File: src/rtl/mem_port_arbiter_pkg.sv
// mem_arb_pkg: shared state/owner types and default widths for mem_port_arbiter
package mem_arb_pkg;
    localparam int ADDR_W_DEF = 32;
    localparam int DATA_W_DEF = 32;
    typedef enum logic [1:0] {IDLE, BUSY, RESP} state_e;
    typedef enum logic [1:0] {OWN_NONE, OWN_IF, OWN_DM} owner_e;
endpackage

File: src/rtl/mem_port_arbiter_if.sv
// mem_port_arbiter_if: fetch, data and memory-side signals of the arbiter; slave = arbiter view
interface mem_port_arbiter_if import mem_arb_pkg::*; #(
    parameter int ADDR_W = ADDR_W_DEF,
    parameter int DATA_W = DATA_W_DEF
);
    logic              if_req_i;
    logic [ADDR_W-1:0] if_addr_i;
    logic [DATA_W-1:0] if_rdata_o;
    logic              if_ready_o;
    logic              dm_req_i;
    logic              dm_we_i;
    logic [ADDR_W-1:0] dm_addr_i;
    logic [DATA_W-1:0] dm_wdata_i;
    logic [DATA_W-1:0] dm_rdata_o;
    logic              dm_ready_o;
    logic              stall_o;
    logic              mem_req_o;
    logic              mem_we_o;
    logic [ADDR_W-1:0] mem_addr_o;
    logic [DATA_W-1:0] mem_wdata_o;
    logic              mem_ack_i;
    logic [DATA_W-1:0] mem_rdata_i;
    logic              err_o;
    modport slave (
        input  if_req_i, if_addr_i, dm_req_i, dm_we_i, dm_addr_i, dm_wdata_i, mem_ack_i, mem_rdata_i,
        output if_rdata_o, if_ready_o, dm_rdata_o, dm_ready_o, stall_o,
        output mem_req_o, mem_we_o, mem_addr_o, mem_wdata_o, err_o
    );
    modport master (
        output if_req_i, if_addr_i, dm_req_i, dm_we_i, dm_addr_i, dm_wdata_i, mem_ack_i, mem_rdata_i,
        input  if_rdata_o, if_ready_o, dm_rdata_o, dm_ready_o, stall_o,
        input  mem_req_o, mem_we_o, mem_addr_o, mem_wdata_o, err_o
    );
endinterface

File: src/rtl/mem_port_arbiter_wdog.sv
// mem_arb_wdog: BUSY-cycle counter flagging a memory timeout at TIMEOUT_CYC-1 (used with MEM_ARB_TIMEOUT_EN)
module mem_arb_wdog #(
    parameter int TIMEOUT_CYC = 64
) (
    input  logic clk_i,
    input  logic rst_i,
    input  logic start_i,
    input  logic busy_i,
    input  logic ack_i,
    output logic expired_o
);
    localparam int CNT_W = $clog2(TIMEOUT_CYC + 1);
    logic [CNT_W-1:0] cnt_q, cnt_d;
    assign expired_o = busy_i && (cnt_q == CNT_W'(TIMEOUT_CYC - 1));
    always_comb cnt_d = start_i ? '0 : (busy_i && !ack_i && !expired_o) ? cnt_q + CNT_W'(1) : cnt_q;
    always_ff @(posedge clk_i or negedge rst_i) begin
        if (!rst_i) cnt_q <= '0;
        else        cnt_q <= cnt_d;
    end
endmodule

File: src/rtl/mem_port_arbiter.sv
// mem_port_arbiter: fixed-priority IF/MEM sharing of one memory port; MEM_ARB_TIMEOUT_EN adds a BUSY timeout with sticky err_o
module mem_port_arbiter import mem_arb_pkg::*; #(
    parameter int ADDR_W = ADDR_W_DEF,
    parameter int DATA_W = DATA_W_DEF
`ifdef MEM_ARB_TIMEOUT_EN
    ,
    parameter int TIMEOUT_CYC = 64
`endif
) (
    input logic               clk_i,
    input logic               rst_i,
    mem_port_arbiter_if.slave bus
);
    state_e            state_q, state_d;
    owner_e            owner_q, owner_d;
    logic              mem_req_q, mem_req_d, mem_we_q, mem_we_d;
    logic              if_ready_q, if_ready_d, dm_ready_q, dm_ready_d, err_q, err_d;
    logic [ADDR_W-1:0] mem_addr_q, mem_addr_d;
    logic [DATA_W-1:0] mem_wdata_q, mem_wdata_d, if_rdata_q, if_rdata_d, dm_rdata_q, dm_rdata_d;
    logic              expired, done;
`ifdef MEM_ARB_TIMEOUT_EN
    mem_arb_wdog #(.TIMEOUT_CYC(TIMEOUT_CYC)) u_wdog (
        .clk_i    (clk_i),
        .rst_i    (rst_i),
        .start_i  (state_q == IDLE),
        .busy_i   (state_q == BUSY),
        .ack_i    (bus.mem_ack_i),
        .expired_o(expired)
    );
`else
    assign expired = 1'b0;
`endif
    assign done = bus.mem_ack_i | expired;
    always_comb begin
        state_d     = state_q;
        owner_d     = owner_q;
        mem_req_d   = mem_req_q;
        mem_we_d    = mem_we_q;
        mem_addr_d  = mem_addr_q;
        mem_wdata_d = mem_wdata_q;
        if_rdata_d  = if_rdata_q;
        dm_rdata_d  = dm_rdata_q;
        if_ready_d  = 1'b0;
        dm_ready_d  = 1'b0;
        err_d       = err_q | (expired & ~bus.mem_ack_i);
        unique case (state_q)
            IDLE: if (bus.dm_req_i || bus.if_req_i) begin
                state_d     = BUSY;
                owner_d     = bus.dm_req_i ? OWN_DM : OWN_IF;
                mem_req_d   = 1'b1;
                mem_we_d    = bus.dm_req_i & bus.dm_we_i;
                mem_addr_d  = bus.dm_req_i ? bus.dm_addr_i : bus.if_addr_i;
                mem_wdata_d = bus.dm_req_i ? bus.dm_wdata_i : mem_wdata_q;
            end
            BUSY: if (done) begin
                state_d    = RESP;
                mem_req_d  = 1'b0;
                mem_we_d   = 1'b0;
                if_ready_d = owner_q == OWN_IF;
                dm_ready_d = owner_q == OWN_DM;
                // a timeout completes the handshake but leaves the owner's read data untouched
                if (bus.mem_ack_i && !mem_we_q) begin
                    if_rdata_d = (owner_q == OWN_IF) ? bus.mem_rdata_i : if_rdata_q;
                    dm_rdata_d = (owner_q == OWN_DM) ? bus.mem_rdata_i : dm_rdata_q;
                end
            end
            RESP: begin
                state_d = IDLE;
                owner_d = OWN_NONE;
            end
            default: state_d = IDLE;
        endcase
    end
    always_ff @(posedge clk_i or negedge rst_i) begin
        if (!rst_i) begin
            state_q     <= IDLE;
            owner_q     <= OWN_NONE;
            mem_req_q   <= 1'b0;
            mem_we_q    <= 1'b0;
            mem_addr_q  <= '0;
            mem_wdata_q <= '0;
            if_rdata_q  <= '0;
            dm_rdata_q  <= '0;
            if_ready_q  <= 1'b0;
            dm_ready_q  <= 1'b0;
            err_q       <= 1'b0;
        end else begin
            state_q     <= state_d;
            owner_q     <= owner_d;
            mem_req_q   <= mem_req_d;
            mem_we_q    <= mem_we_d;
            mem_addr_q  <= mem_addr_d;
            mem_wdata_q <= mem_wdata_d;
            if_rdata_q  <= if_rdata_d;
            dm_rdata_q  <= dm_rdata_d;
            if_ready_q  <= if_ready_d;
            dm_ready_q  <= dm_ready_d;
            err_q       <= err_d;
        end
    end
    assign bus.mem_req_o   = mem_req_q;
    assign bus.mem_we_o    = mem_we_q;
    assign bus.mem_addr_o  = mem_addr_q;
    assign bus.mem_wdata_o = mem_wdata_q;
    assign bus.if_rdata_o  = if_rdata_q;
    assign bus.dm_rdata_o  = dm_rdata_q;
    assign bus.if_ready_o  = if_ready_q;
    assign bus.dm_ready_o  = dm_ready_q;
    assign bus.err_o       = err_q;
    assign bus.stall_o     = (bus.if_req_i & ~if_ready_q) | (bus.dm_req_i & ~dm_ready_q);
endmodule
File: src/flat_wrapper.sv
// flat-port wrapper written by rule: the top's interface ports become plain ports
module mem_port_arbiter_flat import mem_arb_pkg::*;
#(
    parameter int ADDR_W = ADDR_W_DEF,
    parameter int DATA_W = DATA_W_DEF

)
  (clk_i, rst_i, bus_if_req_i, bus_if_addr_i, bus_dm_req_i, bus_dm_we_i, bus_dm_addr_i, bus_dm_wdata_i, bus_mem_ack_i, bus_mem_rdata_i, bus_if_rdata_o, bus_if_ready_o, bus_dm_rdata_o, bus_dm_ready_o, bus_stall_o, bus_mem_req_o, bus_mem_we_o, bus_mem_addr_o, bus_mem_wdata_o, bus_err_o);
  mem_port_arbiter_if #(.ADDR_W(ADDR_W), .DATA_W(DATA_W)) bus_i ();
  input logic clk_i;
  input logic rst_i;
  input wire logic [$bits(bus_i.if_req_i)-1:0] bus_if_req_i;
  input wire logic [$bits(bus_i.if_addr_i)-1:0] bus_if_addr_i;
  input wire logic [$bits(bus_i.dm_req_i)-1:0] bus_dm_req_i;
  input wire logic [$bits(bus_i.dm_we_i)-1:0] bus_dm_we_i;
  input wire logic [$bits(bus_i.dm_addr_i)-1:0] bus_dm_addr_i;
  input wire logic [$bits(bus_i.dm_wdata_i)-1:0] bus_dm_wdata_i;
  input wire logic [$bits(bus_i.mem_ack_i)-1:0] bus_mem_ack_i;
  input wire logic [$bits(bus_i.mem_rdata_i)-1:0] bus_mem_rdata_i;
  output wire logic [$bits(bus_i.if_rdata_o)-1:0] bus_if_rdata_o;
  output wire logic [$bits(bus_i.if_ready_o)-1:0] bus_if_ready_o;
  output wire logic [$bits(bus_i.dm_rdata_o)-1:0] bus_dm_rdata_o;
  output wire logic [$bits(bus_i.dm_ready_o)-1:0] bus_dm_ready_o;
  output wire logic [$bits(bus_i.stall_o)-1:0] bus_stall_o;
  output wire logic [$bits(bus_i.mem_req_o)-1:0] bus_mem_req_o;
  output wire logic [$bits(bus_i.mem_we_o)-1:0] bus_mem_we_o;
  output wire logic [$bits(bus_i.mem_addr_o)-1:0] bus_mem_addr_o;
  output wire logic [$bits(bus_i.mem_wdata_o)-1:0] bus_mem_wdata_o;
  output wire logic [$bits(bus_i.err_o)-1:0] bus_err_o;
  assign bus_i.if_req_i = bus_if_req_i;
  assign bus_i.if_addr_i = bus_if_addr_i;
  assign bus_i.dm_req_i = bus_dm_req_i;
  assign bus_i.dm_we_i = bus_dm_we_i;
  assign bus_i.dm_addr_i = bus_dm_addr_i;
  assign bus_i.dm_wdata_i = bus_dm_wdata_i;
  assign bus_i.mem_ack_i = bus_mem_ack_i;
  assign bus_i.mem_rdata_i = bus_mem_rdata_i;
  assign bus_if_rdata_o = bus_i.if_rdata_o;
  assign bus_if_ready_o = bus_i.if_ready_o;
  assign bus_dm_rdata_o = bus_i.dm_rdata_o;
  assign bus_dm_ready_o = bus_i.dm_ready_o;
  assign bus_stall_o = bus_i.stall_o;
  assign bus_mem_req_o = bus_i.mem_req_o;
  assign bus_mem_we_o = bus_i.mem_we_o;
  assign bus_mem_addr_o = bus_i.mem_addr_o;
  assign bus_mem_wdata_o = bus_i.mem_wdata_o;
  assign bus_err_o = bus_i.err_o;
  mem_port_arbiter #(.ADDR_W(ADDR_W), .DATA_W(DATA_W)) u_core (.clk_i(clk_i), .rst_i(rst_i), .bus(bus_i));
endmodule
File: config.mk
export PLATFORM = asap7
export DESIGN_NAME = mem_port_arbiter_flat
export DESIGN_NICKNAME = d
export VERILOG_FILES = /design/src/rtl/mem_port_arbiter_pkg.sv /design/src/rtl/mem_port_arbiter_if.sv /design/src/rtl/mem_port_arbiter_wdog.sv /design/src/rtl/mem_port_arbiter.sv /design/src/flat_wrapper.sv
export SDC_FILE = /design/constraint.sdc
export NUM_CORES = 1
export LEC_CHECK = 0
export BUFFER_PORTS_ARGS = -buffer_cell BUFx3_ASAP7_75t_R
export CORE_ASPECT_RATIO = 0.6
export CORE_MARGIN = 1
export CORE_UTILIZATION = 46
export CORNER = WC
export DETAILED_ROUTE_END_ITERATION = 8
export HOLD_SLACK_MARGIN = 3.0
export PLACE_DENSITY = 0.88
export SETUP_SLACK_MARGIN = 5.0
export SLEW_MARGIN = 20
export SYNTH_ARGS = -nofsm -noshare
export SYNTH_HDL_FRONTEND = slang
export SYNTH_HIERARCHICAL = 1
export SYNTH_MINIMUM_KEEP_SIZE = 0
export SYNTH_SLANG_ARGS = --single-unit
File: constraint.sdc
# times in ps, capacitances in fF
create_clock -name clk_i -period 370 [get_ports clk_i]
set_clock_uncertainty 5 [all_clocks]
set_input_delay 74 -clock clk_i [delete_from_list [all_inputs] [get_ports clk_i]]
set_output_delay 74 -clock clk_i [all_outputs]
set_load 10 [all_outputs]
==> qor.yml, run 1 <==
outcome: "finished with violations"
violations: "setup timing"
netlist_area_um2: 93.5
grt_pass1_wl_um: 4690
start_kind: "flop"
insertion_delay_ps: 122
grt-ovfl-total: 0
drc: 0
drt_iter0_drc: 249
clockBufferDepth: 2
final-max-slew-violation-count: 0
timing.final.hold_violations: 0
grt_max_degree: 65
critPathCaptureType: "output pin"
arrival_ps: 306
h-tree-depth: 4
synth.area.top_cells: "DFFASRHQNx1 (55%), NAND2x1 (9.2%), INVx1 (7.9%), OA21x2 (7.1%), AOI21x1 (4.0%)"
leakage_nw: 2010
numCtsBuffers: 17
gp_congestion: 0.581
cp_max_fo: 2
async_flop_share: 1.00
antenna_cells: 0
grt_pass1_vias: 8852
worst_pin_slew_ps: 210
syn_area_per_cell_um2: 0.143
nNetsFinal: 1593
max_slew_margin: 0.344
final_cells: 1552
ioPinCount: 268
vias_per_cell: 6.39
drt_pass1_iterations: 4
cts_tree: "built"
dp_cells: 1124
grt_use_total: 0.143
dieArea_um2: 266
ys_types: 22
area.growth.synth_to_final_pct: 82.5
drv_cap: 0
path_clk_slew_ps: 25
yosys-top-cells-count: "INVx1 (168), DFFASRHQNx1 (136), NAND2x1 (98), OA21x2 (65), AO21x1 (35)"
ir_drop_mv: 7.63
setup_viol: 105
die_h_um: 13.0
p_total_w: 0.00306
wire_per_inst_um: 2.39
cp.required_ps: 291
drive_gt1_frac: 0.586
clockRootBuffer: "BUFx4"
period_needed_ps: 385
dpl.hpwl_um: 1730
setup_slack_ps: -14.8
rsz0062_at_grt: "true"
criticalPathCategory: "reg -> out"
yosysMostFrequentCell: "INVx1"
rr_worst_depth: 6
synth_cells: 654
power.density_nw_per_um2: 17900
fin_crit_sh: 1.04
drtAntennaViolNets: 0
die-width_um: 20.4
vias: 9917
wl_um: 3700
fp.coreArea_um2: 198
netlist.area_leader.share: 0.552
yosysTopAreaCell: "DFFASRHQNx1"
synth.ff_latch_count: 136
hp-class: "in -> async"
yosys_warnings: 33
clock_sinks: 136
initial_core_util: 0.471
rows: 40
yosys_most_used_dff: "DFFASRHQNx1"
ys_seq_area_frac: 0.552
port-buffer-count: 266
max_freq_mhz: 2600
==> routing by layer <==
metal  GRT usage  routed length (µm)
M4        0.0631                 606
M3         0.302                1870
M2         0.298                1070
M7             0                   0
M6             0                   0
M5        0.0372                 157
==> cells by family after synthesis <==
logic type	after synthesis	synth area share
and+or+nand+nor	139	0.131
buffers and inverters	208	0.127
AOI/OAI and AO/OA	169	0.190
DFF	136	0.552
other	2	0.000936
==> where the power goes <==
group	internal, W	switching, W
clock network	0.000189	0.000152
registers	0.000598	0.000110
logic	0.000871	0.00113
total	0.00166	0.00140
==> placed cells by master, fill, tap and decap left out, types with 4 or more instances in the layout <==
cell type	instances
BUFx12f	13
BUFx3	143
TIEHIx1	136
BUFx6f	144
AOI21x1	32
DFFASRHQNx1	136
OA21x2	68
NAND2x2	35
BUFx2	381
OA211x2	32
NOR2x1	32
INVx2	4
NAND2x1	63
INVx1	165
AO21x1	35
BUFx10	19
==> worst paths after layout <==
| path | endpoint | slack (ps) | from |
|---|---|---|---|
| setup / recovery | bus_if_rdata_o[15] | -15 | u_core/bus.if_rdata_o[15] |
| hold / removal | u_core/bus.if_rdata_o[12] | 9 | rst_i |
| setup reg to reg | u_core/bus.dm_rdata_o[22] | -12 | u_core/bus.mem_we_o |
| hold reg to reg | u_core/bus.if_ready_o | 99 | u_core/owner_q[1] |
| max in group asynchronous | u_core/bus.mem_addr_o[31] | 290 | rst_i |
| min in group clk_i | u_core/state_q[1] | 12 | bus_mem_ack_i |
==> worst max-delay path: stages (launching register included) <==
cell         delay, ps
DFFASRHQNx1        109
INVx1               32
BUFx6f              41
==> sequential cells by signal (all words and copies together), names as in the netlist <==
signal / count
u_core/bus.dm_rdata_o: 32
u_core/bus.dm_ready_o: 1
u_core/bus.if_rdata_o: 32
u_core/bus.if_ready_o: 1
u_core/bus.mem_addr_o: 32
u_core/bus.mem_req_o: 1
u_core/bus.mem_wdata_o: 32
u_core/bus.mem_we_o: 1
u_core/owner_q: 2
u_core/state_q: 2
==> final cells by class <==
| cell class | instances | area, µm² |
|---|---|---|
| tap | 80 | 2.33 |
| timing repair buffer | 687 | 65.5 |
| fill | 578 | 27.7 |
| inverter | 169 | 7.45 |
| tie | 137 | 5.99 |
| clock inverter | 11 | 1.28 |
| sequential | 136 | 51.6 |
| multi-input combinational | 311 | 32.4 |
| clock buffer | 21 | 4.02 |
==> through the flow <==
stage	setup slack [ps]	cell area, µm²	utilization	setup TNS (ps)	hold WS, ps
final	-14.8	171	0.860	-505	8.92
after global routing	-30.9	171	0.860	-2112	4.39
after CTS	-13.2	159	0.804	-137	3.11
after detailed placement	-6.56	124	0.624	-114	79.4
after global placement	-0.742	124	0.624	-2.31	77.9
after floorplan	7.65	99.4	-	0	40.8
==> timing repair <==
item | 4_1_cts | 5_1_grt
gates cloned | 6 | 6
endpoints found under the setup margin | 231 | 256
setup buffers | 109 | 71
hold buffers | 174 | 30
hold endpoints to repair | 170 | 48
pin swaps | 3 | 11
No activity file was read; power rests on OpenSTA's default activity.
==> run 2: changes to the inputs <==
--- a/config.mk
+++ b/config.mk
@@ -6,6 +6,7 @@
 export NUM_CORES = 1
 export LEC_CHECK = 0
 export BUFFER_PORTS_ARGS = -buffer_cell BUFx3_ASAP7_75t_R
+export CAP_MARGIN = 20
 export CORE_ASPECT_RATIO = 0.6
 export CORE_MARGIN = 1
 export CORE_UTILIZATION = 46
==> constraint.sdc (replaced) <==
# times in ps, capacitances in fF
create_clock -name clk_i -period 370 [get_ports clk_i]
set_clock_uncertainty 5 [all_clocks]
set_input_delay 18.5 -clock clk_i [delete_from_list [all_inputs] [get_ports clk_i]]
set_output_delay 18.5 -clock clk_i [all_outputs]
set_load 10 [all_outputs]
==> qor.yml, run 2 (synthesis results as in run 1) <==
final_cell_mix: "BUFx2 (486), BUFx3 (272), INVx1 (168)"
clockBufferDepth: 2  # unchanged
ir_drop_mv: 6.64  # -13%
setup_viol: 75  # -29%
period_needed_ps: 393  # +8.31 ps
grt_max_degree: 55  # -15%
h-tree-depth: 4  # unchanged
die_h_um: 13.0  # unchanged
insertion_delay_ps: 125  # +3 ps
start_kind: "flop"
cp_slowest_cell: "DFFASRHQNx1"
dpl.hpwl_um: 1680  # -2.7%
timing.final.hold_violations: 0  # unchanged
die-width_um: 20.4  # unchanged
slowest_delay_ps: 99  # -10 ps
crit_chain: "INVx2 -> OR5x1 -> BUFx10 -> NAND2x1 -> OA21x2"
max_slew_margin: 0.516  # +0.172
hp-class: "in -> reg"
numCtsBuffers: 17  # unchanged
placed_cell_area_um2: 123  # -0.77%
drt_pass1_iterations: 4  # unchanged
whs_ps: 10.7  # +1.75 ps
criticalPathCategory: "reg -> reg"
grt_use_total: 0.124  # -0.0186
fp.coreArea_um2: 198  # unchanged
clock_sinks: 136  # unchanged
cp_top_family: "simple AND/OR/NAND/NOR gates"
fin_area_um2: 166  # -2.9%
dieArea_um2: 266  # unchanged
critPathCaptureType: "flop"
setup_slack_ps: -23.1  # -8.31 ps
drtAntennaViolNets: 0  # unchanged
cp.required_ps: 456  # +165 ps
port-buffer-count: 266  # unchanged
drive_gt1_frac: 0.592  # +0.00657
cts_tree: "built"
max_freq_mhz: 2540  # -2.1%
nFillCells: 658  # +14%
rows: 40  # unchanged
grt_pass1_wl_um: 4150  # -11%
violations: "setup timing"
nNetsFinal: 1678  # +5.3%
power.density_nw_per_um2: 15800  # -12%
worst-path-buf-inv: 2  # unchanged
drc: 0  # unchanged
rsz0062_at_grt: "true"
grt_pass1_vias: 8177  # -7.6%
grt-ovfl-total: 0  # unchanged
final-max-slew-violation-count: 0  # unchanged
vias: 10400  # +4.7%
area.growth.synth_to_final_pct: 77.1
worst_pin_slew_ps: 155  # -55.0 ps
drt_iter0_drc: 314  # +26%
wire_per_inst_um: 2.24  # -6.0%
fin_crit_sh: 1.06  # +0.0225
cp_max_fo: 39  # +37
gp_congestion: 0.589  # +1.4%
path_clk_slew_ps: 22  # -2 ps
drv_cap: 0  # unchanged
leakage_nw: 1780  # -12%
wl_um: 3670  # -0.86%
outcome: "finished with violations"
arrival_ps: 479  # +174 ps
clockRootBuffer: "BUFx4"
final_common_cell: "BUFx2"
initial_core_util: 0.471  # unchanged
antenna_cells: 0  # unchanged
ioPinCount: 268  # unchanged
vias_per_cell: 6.34  # -0.75%
run 2: per-layer routing:
| metal | GRT usage | wire [µm] | up-vias | part of all wire |
|---|---|---|---|---|
| M2 | 0.264 | 1030 | 5337 | 0.28 |
| M3 | 0.248 | 1870 | 1240 | 0.51 |
| M4 | 0.0616 | 611 | 178 | 0.17 |
| M5 | 0.0394 | 154 | 4 | 0.042 |
| M6 | 0 | 3 | 0 | 0.00082 |
| M1 | - | - | 3623 | - |
| M7 | 0 | 0 | - | 0 |
run 2: final timing paths:
kind                                           start                   endpoint  slack (ps)  cells after the start
max reg2reg                        u_core/state_q[1]  u_core/bus.dm_rdata_o[20]         -23                      5
min reg2reg                u_core/bus.mem_addr_o[24]  u_core/bus.mem_addr_o[24]          79                      1
min in group asynchronous                      rst_i   u_core/bus.mem_addr_o[9]          32                      6
min                                    bus_mem_ack_i          u_core/state_q[1]          11                      5
max in group asynchronous                      rst_i  u_core/bus.mem_addr_o[28]         231                      7
max                                u_core/state_q[1]  u_core/bus.dm_rdata_o[20]         -23                      5
run 2: through the flow:
stage | worst slack [ps] | cells | total power, W | setup TNS [ps] | utilization
6_report | -23.1 | 1637 | 0.00262 | -664 | 0.835
3_3_place_gp | -9.49 | 1121 | 0.00210 | -244 | 0.620
3_5_place_dp | -18.5 | 1121 | 0.00212 | -506 | 0.620
5_1_grt | -22.2 | 1637 | 0.00267 | -918 | 0.835
4_1_cts | -5.23 | 1389 | 0.00250 | -57.3 | 0.735
2_1_floorplan | 7.65 | 789 | 0.00178 | 0 | -
run 2: power by group:
part / internal [W] / leakage (nW) / switching (W)
sequential: 0.000598 / 353 / 0.000143
combinational: 0.000551 / 1320 / 0.000988
clock: 0.000190 / 100 / 0.000151
run 2: layout make-up:
| type | instances | area, µm² | area share |
|---|---|---|---|
| clock buffer | 21 | 4.02 | 0.0243 |
| clock inverter | 11 | 1.28 | 0.00775 |
| inverter | 169 | 7.41 | 0.0447 |
| multi-input combinational | 309 | 30.9 | 0.186 |
| sequential | 136 | 51.6 | 0.311 |
| tap | 80 | 2.33 | 0.0141 |
| tie | 137 | 5.99 | 0.0362 |
| timing repair buffer | 774 | 62.1 | 0.375 |
run 2: what timing repair did:
item | in CTS | in global routing
gates cloned | 1 | 5
endpoints found under the hold margin | 201 | 69
setup buffers | 1 | 8
hold buffers | 234 | 235
endpoints found under the setup margin | 96 | 100
pin swaps | 0 | 8
run 2: worst min-delay path: stages:
cell	delay (ps)
BUFx2	23
BUFx2	27
BUFx3	26
BUFx2	29
AND3x1	35
==> run 3: changes to the inputs <==
--- a/config.mk
+++ b/config.mk
@@ -9,11 +9,11 @@
 export CAP_MARGIN = 20
 export CORE_ASPECT_RATIO = 0.6
 export CORE_MARGIN = 1
-export CORE_UTILIZATION = 46
+export CORE_UTILIZATION = 55
 export CORNER = WC
 export DETAILED_ROUTE_END_ITERATION = 8
 export HOLD_SLACK_MARGIN = 3.0
-export PLACE_DENSITY = 0.88
+export PLACE_DENSITY = 0.95
 export SETUP_SLACK_MARGIN = 5.0
 export SLEW_MARGIN = 20
 export SYNTH_ARGS = -nofsm -noshare
==> constraint.sdc (replaced) <==
# times in ps, capacitances in fF
create_clock -name clk_i -period 500 [get_ports clk_i]
set_clock_uncertainty 5 [all_clocks]
set_input_delay 25 -clock clk_i [delete_from_list [all_inputs] [get_ports clk_i]]
set_output_delay 25 -clock clk_i [all_outputs]
set_load 10 [all_outputs]
==> qor.yml, run 3 (synthesis results as in run 1) <==
dp_cells: 1097  # -2.1%
dpl.hpwl_um: 1640  # -2.2%
outcome: "finished with violations"
dieArea_um2: 228  # -14%
setup_slack_ps: -17.5  # +5.64 ps
grt_pass1_vias: 8463  # +3.5%
fin_util: 0.956  # +0.121
hold_buffers: 227  # -3.0%
h-tree-depth: 4  # unchanged
grt-ovfl-total: 0  # unchanged
port-buffer-count: 266  # unchanged
wl_um: 4170  # +14%
power.density_nw_per_um2: 12900  # -19%
drv_cap: 0  # unchanged
nNetsFinal: 1627  # -3.0%
leakage_nw: 1690  # -5.1%
ir_drop_mv: 5.99  # -9.8%
drt_iter0_drc: 317  # +0.96%
final_common_cell: "BUFx2"
grt_use_total: 0.159  # +0.0347
initial_core_util: 0.557  # +0.0857
post-place-ws_ps: 83.6  # +102 ps
fin_area_um2: 160  # -3.1%
area.growth.synth_to_final_pct: 71.6
rows: 37  # -7.5%
grt_pass1_wl_um: 4590  # +10%
period_needed_ps: 517  # +124 ps
cp_max_fo: 33  # -15%
final_cells: 1580  # -3.5%
drtAntennaViolNets: 0  # unchanged
drt_pass1_iterations: 4  # unchanged
fp.coreArea_um2: 168  # -15%
cp.required_ps: 589  # +133 ps
clock_sinks: 136  # unchanged
m2_length_um: 1070  # +3.4%
grt_max_degree: 70  # +27%
final-max-slew-violation-count: 0  # unchanged
max_slew_margin: 0.297  # -0.220
fin_crit_sh: 1.03  # -0.0275
gp_congestion: 0.564  # -4.3%
wire_per_inst_um: 2.64  # +18%
ioPinCount: 268  # unchanged
violations: "setup timing"
postCtsSetupRepairBufs: 0  # -1
antenna_cells: 0  # unchanged
vias_per_cell: 6.89  # +8.7%
numCtsBuffers: 17  # unchanged
cts_tree: "built"
clockBufferDepth: 2  # unchanged
worst_pin_slew_ps: 225  # +70.3 ps
drc: 0  # unchanged
wl_m4_um: 812  # +33%
path_clk_slew_ps: 25  # +3 ps
vias: 10900  # +4.9%
die_h_um: 12.1  # -7.2%
final_cell_mix: "BUFx2 (450), BUFx3 (265), INVx1 (168)"
criticalPathCategory: "reg -> reg"
arrival_ps: 606  # +127 ps
timing.final.hold_violations: 0  # unchanged
hp-class: "in -> reg"
max_freq_mhz: 1930  # -24%
insertion_delay_ps: 125  # about the same
critPathCaptureType: "flop"
drive_gt1_frac: 0.568  # -0.0238
setup_viol: 10  # -87%
clockRootBuffer: "BUFx4"
wl_m3_um: 2040  # +9.3%
whs_ps: 4.38  # -6.30 ps
start_kind: "flop"
die-width_um: 18.8  # -7.7%
placed_cell_area_um2: 121  # -1.2%
-- run 3: cell count changes in the layout (fill, tap and decap cells not counted), sizes merged --
cell,previous run,this run
CKINVDC,1,4
BUF,795,742
OA21,66,65
-- run 3: layer usage --
layer,up-vias,track usage,share of wire
M1,3519,-,-
M2,5479,0.335,0.26
M3,1629,0.324,0.49
M4,262,0.0816,0.19
M5,0,0.0429,0.060
M6,0,0,0
M7,-,0,0
-- run 3: worst paths after layout --
check	cells after the start	end	start	slack, ps
min in group asynchronous	5	u_core/bus.dm_rdata_o[24]	rst_i	8
max	6	u_core/bus.mem_addr_o[13]	u_core/state_q[0]	-17
max in group asynchronous	5	u_core/bus.if_rdata_o[11]	rst_i	401
min reg2reg	1	u_core/bus.mem_addr_o[14]	u_core/bus.mem_addr_o[14]	92
max reg2reg	6	u_core/bus.mem_addr_o[13]	u_core/state_q[0]	-17
min	6	u_core/bus.mem_addr_o[9]	bus_if_addr_i[9]	4
-- run 3: area by class of cell --
cell class	count	area, µm²
clock inverters	14	2.46
clock buffers	18	3.57
tie cells	137	5.99
multi-input cells	308	30.0
repair buffers	724	57.2
inverters	169	7.41
fillers	321	7.41
flip-flops and latches	136	51.6
well taps	74	2.16
-- run 3: worst max-delay path, stage by stage, from the launching register on --
cell,delay (ps)
DFFASRHQNx1,143
AND2x2,63
OA21x2,72
OA211x2,93
BUFx2,38
AOI21x1,24
BUFx2,37
-- run 3: stage by stage --
step                      TNS [ps]  power [W]
after floorplan                  0    0.00132
after global placement           0    0.00154
after detailed placement         0    0.00156
after CTS                        0    0.00189
after global routing         -40.7    0.00209
final                        -43.9    0.00207
-- run 3: power by group --
part | switching (W) | internal [W] | total, W
combinational | 0.000779 | 0.000464 | 0.00124
sequential | 0.000115 | 0.000442 | 0.000557
clock | 0.000130 | 0.000133 | 0.000264
